### config.mk
export PLATFORM = asap7
export DESIGN_NAME = intersection_ctrl
export DESIGN_NICKNAME = d
export VERILOG_FILES = /design/src/rtl/lights_pkg.sv /design/src/rtl/phase_timer.sv /design/src/rtl/intersection_ctrl.sv
export SDC_FILE = /design/constraint.sdc
export NUM_CORES = 1
export LEC_CHECK = 0
export ABC_AREA = 1
export BUFFER_PORTS_ARGS = -buffer_cell BUFx2_ASAP7_75t_R
export CAP_MARGIN = 5
export CORE_MARGIN = 1
export CORE_UTILIZATION = 55
export CORNER = BC
export CTS_BUF_LIST = BUFx8_ASAP7_75t_R
export DETAILED_ROUTE_END_ITERATION = 7
export PLACE_DENSITY = 0.78
export RECOVER_POWER = 25
export SLEW_MARGIN = 30
export SYNTH_ARGS = -nofsm -noshare
export SYNTH_HDL_FRONTEND = slang
export SYNTH_SLANG_ARGS = --single-unit
### constraint.sdc
# times in ps, capacitances in fF
create_clock -name clk -period 415 [get_ports clk]
set_clock_uncertainty 5 [all_clocks]
set_input_delay 20.75 -clock clk [delete_from_list [all_inputs] [get_ports clk]]
set_output_delay 20.75 -clock clk [all_outputs]
set_load 3 [all_outputs]
### src/rtl/lights_pkg.sv
`default_nettype none
// ============================================================================
// Module      : lights_pkg
// Description : Light-head encodings and phase enumeration shared by the
//               intersection sequencer and its sub-blocks.
// Revision    : 1.0 - initial release
// ============================================================================
package lights_pkg;

    localparam logic [1:0] GREEN  = 2'b00;
    localparam logic [1:0] YELLOW = 2'b01;
    localparam logic [1:0] RED    = 2'b10;

    typedef enum logic [2:0] {
        MAIN_GREEN  = 3'd0,
        MAIN_YELLOW = 3'd1,
        ALLRED_A    = 3'd2,
        SIDE_GREEN  = 3'd3,
        SIDE_YELLOW = 3'd4,
        ALLRED_B    = 3'd5
    } state_t;

endpackage
`default_nettype wire

### src/rtl/phase_timer.sv
`default_nettype none
// ============================================================================
// Module      : phase_timer
// Description : Loadable down-counter that saturates at zero; expired is high
//               while the count is zero.
// Revision    : 1.0 - initial release
// ============================================================================
module phase_timer #(
    parameter int               CNT_W     = 4,
    parameter logic [CNT_W-1:0] RESET_VAL = '0
) (
    input  logic             clk,
    input  logic             reset,
    input  logic             load,
    input  logic [CNT_W-1:0] load_val,
    output logic             expired
);

    logic [CNT_W-1:0] r_count;

    always_ff @(posedge clk) begin
        if (reset) begin
            r_count <= RESET_VAL;
        end else if (load) begin
            r_count <= load_val;
        end else if (r_count != '0) begin
            r_count <= r_count - 1'b1;
        end
    end

    assign expired = (r_count == '0);

endmodule
`default_nettype wire

### src/rtl/intersection_ctrl.sv
`default_nettype none
// ============================================================================
// Module      : intersection_ctrl
// Description : Two-road intersection sequencer with all-red clearance and a
//               pedestrian walk request served during the side-road green.
// Revision    : 1.0 - initial release
// ============================================================================
module intersection_ctrl
    import lights_pkg::*;
#(
    parameter int T_GREEN_MAIN = 8,
    parameter int T_GREEN_SIDE = 6,
    parameter int T_YELLOW     = 3,
    parameter int T_ALLRED     = 2,
    parameter int CNT_W        = 4
) (
    input  logic       clk,
    input  logic       reset,
    input  logic       side_req,
    input  logic       ped_req,
    output logic [1:0] main_light,
    output logic [1:0] side_light,
    output logic       walk,
    output logic [2:0] phase
);

    localparam logic [CNT_W-1:0] c_ld_main_green = CNT_W'(T_GREEN_MAIN - 1);
    localparam logic [CNT_W-1:0] c_ld_side_green = CNT_W'(T_GREEN_SIDE - 1);
    localparam logic [CNT_W-1:0] c_ld_yellow     = CNT_W'(T_YELLOW - 1);
    localparam logic [CNT_W-1:0] c_ld_allred     = CNT_W'(T_ALLRED - 1);

    state_t           r_state;
    state_t           w_next;
    logic             w_expired;
    logic             w_load;
    logic [CNT_W-1:0] w_load_val;
    logic             w_serve;
    logic             r_ped_pending;
    logic             r_walk_phase;

    always_ff @(posedge clk) begin
        if (reset) begin
            r_state <= MAIN_GREEN;
        end else begin
            r_state <= w_next;
        end
    end

    always_comb begin
        w_next = r_state;
        case (r_state)
            MAIN_GREEN:  if (w_expired && (side_req || r_ped_pending)) w_next = MAIN_YELLOW;
            MAIN_YELLOW: if (w_expired) w_next = ALLRED_A;
            ALLRED_A:    if (w_expired) w_next = SIDE_GREEN;
            SIDE_GREEN:  if (w_expired) w_next = SIDE_YELLOW;
            SIDE_YELLOW: if (w_expired) w_next = ALLRED_B;
            ALLRED_B:    if (w_expired) w_next = MAIN_GREEN;
            default:     w_next = ALLRED_B;
        endcase
    end

    // The timer reloads with the duration of whichever state is being entered.
    always_comb begin
        w_load_val = c_ld_allred;
        case (w_next)
            MAIN_GREEN:  w_load_val = c_ld_main_green;
            MAIN_YELLOW: w_load_val = c_ld_yellow;
            SIDE_GREEN:  w_load_val = c_ld_side_green;
            SIDE_YELLOW: w_load_val = c_ld_yellow;
            default:     w_load_val = c_ld_allred;
        endcase
    end

    assign w_load = (w_next != r_state);

    phase_timer #(
        .CNT_W     (CNT_W),
        .RESET_VAL (c_ld_main_green)
    ) u_timer (
        .clk      (clk),
        .reset    (reset),
        .load     (w_load),
        .load_val (w_load_val),
        .expired  (w_expired)
    );

    assign w_serve = (r_state == ALLRED_A) && w_expired;

    // A request coinciding with the serve edge is honoured now, not deferred.
    always_ff @(posedge clk) begin
        if (reset) begin
            r_ped_pending <= 1'b0;
            r_walk_phase  <= 1'b0;
        end else if (w_serve) begin
            r_ped_pending <= 1'b0;
            r_walk_phase  <= r_ped_pending | ped_req;
        end else if (ped_req) begin
            r_ped_pending <= 1'b1;
        end
    end

    always_comb begin
        main_light = RED;
        side_light = RED;
        case (r_state)
            MAIN_GREEN:  main_light = GREEN;
            MAIN_YELLOW: main_light = YELLOW;
            SIDE_GREEN:  side_light = GREEN;
            SIDE_YELLOW: side_light = YELLOW;
            default: ;
        endcase
    end

    assign walk  = (r_state == SIDE_GREEN) && r_walk_phase;
    assign phase = r_state;

endmodule
`default_nettype wire

==> results of run 1 <==
==> power groups by stage <==
stage	Combinational [mW]	Clock, mW	Sequential, mW
after floorplan	0.00873	0	0.0366
after global placement	0.0102	0	0.0367
after detailed placement	0.0103	0	0.0367
after CTS	0.0105	0.0464	0.0359
after global routing	0.0108	0.0478	0.0360
final	0.0103	0.0461	0.0359
==> per-layer routing <==
layer | GRT usage [%] | share of wire (%) | up-vias
M2 | 11.3 | 35 | 372
M4 | 2.60 | 9.7 | 13
M5 | 2.91 | 5.8 | 0
M3 | 11.8 | 48 | 35
M7 | 0 | 0 | -
M6 | 0 | 0 | 0
M1 | - | - | 276
==> cell usage in the layout, fill, tap and decap left out <==
cell       n
NOR3x1     1
OAI21x1    5
BUFx2     12
AOI211x1   1
INVx1     16
AND3x1     5
NOR2x1     8
NAND3x1    1
AO21x1     2
OA211x2    1
AND2x4     1
NAND2x1    7
AND4x1     1
NAND2x2    5
OR4x1      1
XNOR2x2    1
NOR2x2     1
AND2x2     5
OA21x2     1
BUFx8      3
DFFHQNx1   9
INVx2      2
AOI21x1    5
==> state kept, by name, indices dropped and copies added (netlist names) <==
signal           count
phase                3
r_ped_pending        1
u_timer.r_count      4
r_walk_phase         1
==> worst max-delay path, cell delays in order, from the launching register on <==
cell and delay (ps):
DFFHQNx1 47, INVx1 34, AND3x1 30, AND2x2 16, BUFx2 16
==> path summary, 6_finish.rpt <==
kind	to	slack (ps)	depth (start not counted)
max reg2reg	u_timer.r_count[1]	224	7
min reg2reg	r_walk_phase	41	2
max	walk	212	4
min	r_walk_phase	3	3
==> cell type report <==
cell class / count / share of cell area [%]
well taps: 30 / 7.71
inverters: 17 / 6.81
clock inverters: 1 / 0.386
repair buffers: 12 / 7.71
clock buffers: 3 / 4.63
multi-input cells: 52 / 49.6
flip-flops and latches: 9 / 23.1
==> cell families after synthesis <==
| group | synth area share (%) |
|---|---|
| DFF | 27.7 |
| and+or+nand+nor | 40.1 |
| xor gates and xnor gates | 1.69 |
| buffers and inverters | 12.2 |
| AOI/OAI and AO/OA | 18.3 |
==> impl_metrics.env, run 1 <==
export IMPL_status="completed"
export IMPL_place_congestion=0.464
export IMPL_die_area_um2=37.8
export IMPL_pwr_share_comb_pct=11.1
export IMPL_setup_viol=0
export IMPL_power_switching_mw=0.0198
export IMPL_clk_latency_ps=32
export IMPL_syn_inst=80
export IMPL_final_fill_count=100
export IMPL_place_area_um2=10.8
export IMPL_p_int_mw=0.0725
export IMPL_drc=0
export IMPL_numPortBuffers=11
export IMPL_synthArstFlopShare_pct=0
export IMPL_drt_wl_total_um=155
export IMPL_synth_most_common_cell="INVx1"
export IMPL_drt_m2_wl_um=54
export IMPL_area_delta_synth_final_pct=19.9
export IMPL_dp_cells=119
export IMPL_drv_slew=0
export IMPL_vias_per_cell=5.61
export IMPL_syn_num_nets=84
export IMPL_min_path_type="in -> reg"
export IMPL_m3WireLength_um=75
export IMPL_cts_setup_buffers=0
export IMPL_final_util_pct=68.2
export IMPL_ff_latch_area_um2=2.62
export IMPL_fin_crit_sh_pct=48.9
export IMPL_total_power_mw=0.0923
export IMPL_ir_drop_v=0.00183
export IMPL_hold_viol=0
export IMPL_grt_overflow=0
export IMPL_synth_top_area_share_pct=27.7
export IMPL_synth_ff_type="DFFHQNx1"
export IMPL_layout_nets=99
export IMPL_cts_reportedPaths_clkPinSlew_ps=8
export IMPL_rows=15
export IMPL_cts_resized=0
export IMPL_fmax_mhz=4920
export IMPL_switching_share_pct=21.4
export IMPL_clock_sinks=9
export IMPL_synth_area_leaders="DFFHQNx1 28%, NAND2x2 7.7%, NAND2x1 6.5%"
export IMPL_hp_start="ped_req"
export IMPL_drt_iter0_drc=9
export IMPL_cp_data_arrival_time_ps=177
export IMPL_synth_cell_types=23
export IMPL_reg2reg_from="u_timer.r_count[0]"
export IMPL_period_minus_slack_ps=203
export IMPL_clk_path_buf_depth=2
export IMPL_cts_tree="built"
export IMPL_pwr_density_cell_nw_per_um2=8140
export IMPL_pwr_share_clk_pct=49.9
export IMPL_pre_cts_slack_ps=235
export IMPL_drive_above_1_share_pct=34.0
export IMPL_start_util_pct=56.9
export IMPL_ys_seq_area_share_pct=27.7
export IMPL_vias=696
export IMPL_chipWidth_um=6.15
export IMPL_core_area_um2=16.6
export IMPL_synthesis_area_um2=9.46
export IMPL_path_max_fanout=7
export IMPL_power_leakage_nw=7.19
export IMPL_required_ps=389
export IMPL_fp_dieH_um=6.15
export IMPL_diodes=0
export IMPL_drtPass1Iterations=2
export IMPL_pwr_share_seq_pct=38.9
export IMPL_synth_top_cell_by_area="DFFHQNx1"
export IMPL_maxCapViolCount=0
export IMPL_slew_headroom_pct=81.9
export IMPL_first_global_vias=622
export IMPL_numCtsBuffers=3
export IMPL_synth_avg_cell_area_um2=0.118
export IMPL_grt_use_total_pct=5.83
export IMPL_grt_max_degree=9
export IMPL_wl_m4_um=15
export IMPL_ctsHoldBuffers=1
export IMPL_timing_setup_tns_ps=0
export IMPL_startpoint="phase[0]"
export IMPL_ys_warn_count=1
export IMPL_wire_per_inst_um=1.25
export IMPL_fin_ws_ps=212
export IMPL_dp_final_hpwl_um=126
export IMPL_start_kind="flop"
export IMPL_synth_seq_cells=9
export IMPL_stdcell_area_um2=11.3
export IMPL_multi_input_area_um2=5.63
export IMPL_synthTopCellsByCount="13 x INVx1, 9 x DFFHQNx1, 7 x NAND2x1, 7 x NOR2x1"
export IMPL_worstMarginPinSlew_ps=57.9
export IMPL_htreeDepth=1
export IMPL_io_pins=12
export IMPL_hold_ws_ps=3.43
export IMPL_grt_pass1_wl_um=258
export IMPL_path_class="reg -> out"
export IMPL_ant_nets=0
export IMPL_final_cells=124
export IMPL_cts_root_buf="BUFx8"
export IMPL_end_kind="primary output"
export IMPL_rsz0062_at_grt="false"
(Power assumes the default switching activity.)
==> run 2, diff against run 1 <==
clock period = 199 ps   (was 415 ps; I/O delays follow)
==> run 2 against run 1 <==
Compared with the run above:
- combinational power is 120% higher
- highest routed layer unchanged
- worst setup slack got worse by 190 ps
- via count decreased by 3.9%
- first-iteration DRC count is 33% lower
- largest cell class unchanged
- non-clock buffer count increased by 3
- largest power group unchanged
- hold slack improved by 1.4 ps
- core utilization increased by 1.4 points
- total power is 110% higher
- design area is 2.1% higher
- critical endpoint is now u_timer.r_count[1]
==> impl_metrics.env, run 2 (synthesized netlist as in run 1, its figures left out) <==
export IMPL_drt_wl_total_um=163
export IMPL_reg2reg_from="u_timer.r_count[0]"
export IMPL_setup_viol=0
export IMPL_clock_sinks=9
export IMPL_rows=15
export IMPL_end_kind="flop"
export IMPL_vias_per_cell=5.27
export IMPL_status="completed"
export IMPL_maxCapViolCount=0
export IMPL_cp_data_arrival_time_ps=197
export IMPL_grt_max_degree=8
export IMPL_place_congestion=0.464
export IMPL_chipWidth_um=6.15
export IMPL_timing_setup_tns_ps=0
export IMPL_clk_path_buf_depth=2
export IMPL_cts_root_buf="BUFx8"
export IMPL_start_util_pct=56.9
export IMPL_startpoint="u_timer.r_count[0]"
export IMPL_min_path_type="in -> reg"
export IMPL_top_register="u_timer.r_count"
export IMPL_largest_reg_flops=4
export IMPL_fin_ws_ps=19.0
export IMPL_drv_slew=0
export IMPL_drt_iter0_drc=6
export IMPL_io_pins=12
export IMPL_dp_final_hpwl_um=130
export IMPL_stdcell_area_um2=11.6
export IMPL_worstMarginPinSlew_ps=46.5
export IMPL_first_global_vias=634
export IMPL_die_area_um2=37.8
export IMPL_core_area_um2=16.6
export IMPL_final_cells=127
export IMPL_fp_dieH_um=6.15
export IMPL_fin_crit_sh_pct=90.5
export IMPL_vias=669
export IMPL_hold_ws_ps=4.79
export IMPL_total_power_mw=0.194
export IMPL_final_cell_mix="15 x INVx1, 15 x BUFx2, 9 x DFFHQNx1"
export IMPL_cts_setup_buffers=0
export IMPL_numPortBuffers=11
export IMPL_pwr_density_cell_nw_per_um2=16800
export IMPL_numCtsBuffers=3
export IMPL_layout_nets=102
export IMPL_required_ps=216
export IMPL_start_kind="flop"
export IMPL_cts_reportedPaths_clkPinSlew_ps=8
export IMPL_cts_tree="built"
export IMPL_wire_per_inst_um=1.28
export IMPL_ir_drop_v=0.00347
export IMPL_hp_start="reset"
export IMPL_grt_overflow=0
export IMPL_grt_pass1_wl_um=266
export IMPL_path_max_fanout=6
export IMPL_drc=0
export IMPL_slew_headroom_pct=85.5
export IMPL_power_leakage_nw=7.29
export IMPL_cts_resized=0
export IMPL_rsz0062_at_grt="false"
export IMPL_path_class="reg -> reg"
export IMPL_htreeDepth=1
export IMPL_grt_use_total_pct=6.08
export IMPL_hold_viol=0
export IMPL_diodes=0
export IMPL_drive_above_1_share_pct=38.1
export IMPL_clk_latency_ps=32
export IMPL_final_util_pct=69.6
export IMPL_place_area_um2=10.9
export IMPL_dp_cells=120
export IMPL_pre_cts_slack_ps=19.1
export IMPL_final_fill_count=85
export IMPL_fmax_mhz=5560
export IMPL_period_minus_slack_ps=180
export IMPL_ant_nets=0
export IMPL_area_delta_synth_final_pct=22.3
export IMPL_drtPass1Iterations=2
==> run 2: cell count changes in the layout (fill, tap and decap cells not counted) <==
cell and delta:
BUFx2 +3, AND2x2 +1, AND2x4 -1, INVx1 -1, INVx2 +1, NOR2x1 -1, NOR2x2 +1
==> run 2: path summary, 6_finish.rpt <==
path / end / slack, ps / depth (start not counted)
hold reg to reg: r_walk_phase / 41 / 2
setup reg to reg: u_timer.r_count[1] / 19 / 7
hold / removal: r_walk_phase / 5 / 4
setup / recovery: u_timer.r_count[1] / 19 / 7
==> run 2: power by group <==
| group | leakage, nW | switching [mW] | internal [mW] |
|---|---|---|---|
| Clock | 0.473 | 0.0275 | 0.0691 |
| Sequential | 1.39 | 0.00309 | 0.0719 |
| Combinational | 5.43 | 0.0118 | 0.0109 |
==> run 2: area by class of cell <==
type,instances,area (µm²),area share [%]
Multi-Input combinational cell,52,5.63,48.6
Sequential cell,9,2.62,22.7
Timing Repair Buffer,15,1.09,9.45
Tap cell,30,0.875,7.56
Inverter,17,0.787,6.80
Clock buffer,3,0.525,4.53
Clock inverter,1,0.0437,0.378
==> run 2: timing repair <==
| action | in CTS | in global routing |
|---|---|---|
| endpoints found under the hold margin | 3 | 0 |
| endpoints found under the setup margin | 0 | 0 |
| hold buffers | 3 | 0 |
==> run 2: per-layer routing <==
layer,global-route usage [%],routed length (µm),vias to the layer above
M7,0,0,-
M6,0,0,0
M5,3.40,11,0
M4,2.60,15,13
M3,11.6,77,35
M2,12.3,59,339
M1,-,-,282
==> run 2: worst max-delay path, stage by stage, from the launching register on <==
cell and delay, ps:
DFFHQNx1 47, NAND2x2 22, NOR2x2 22, AOI21x1 20
NOR2x2 15, OAI21x1 16, OAI21x1 12, NAND2x2 8
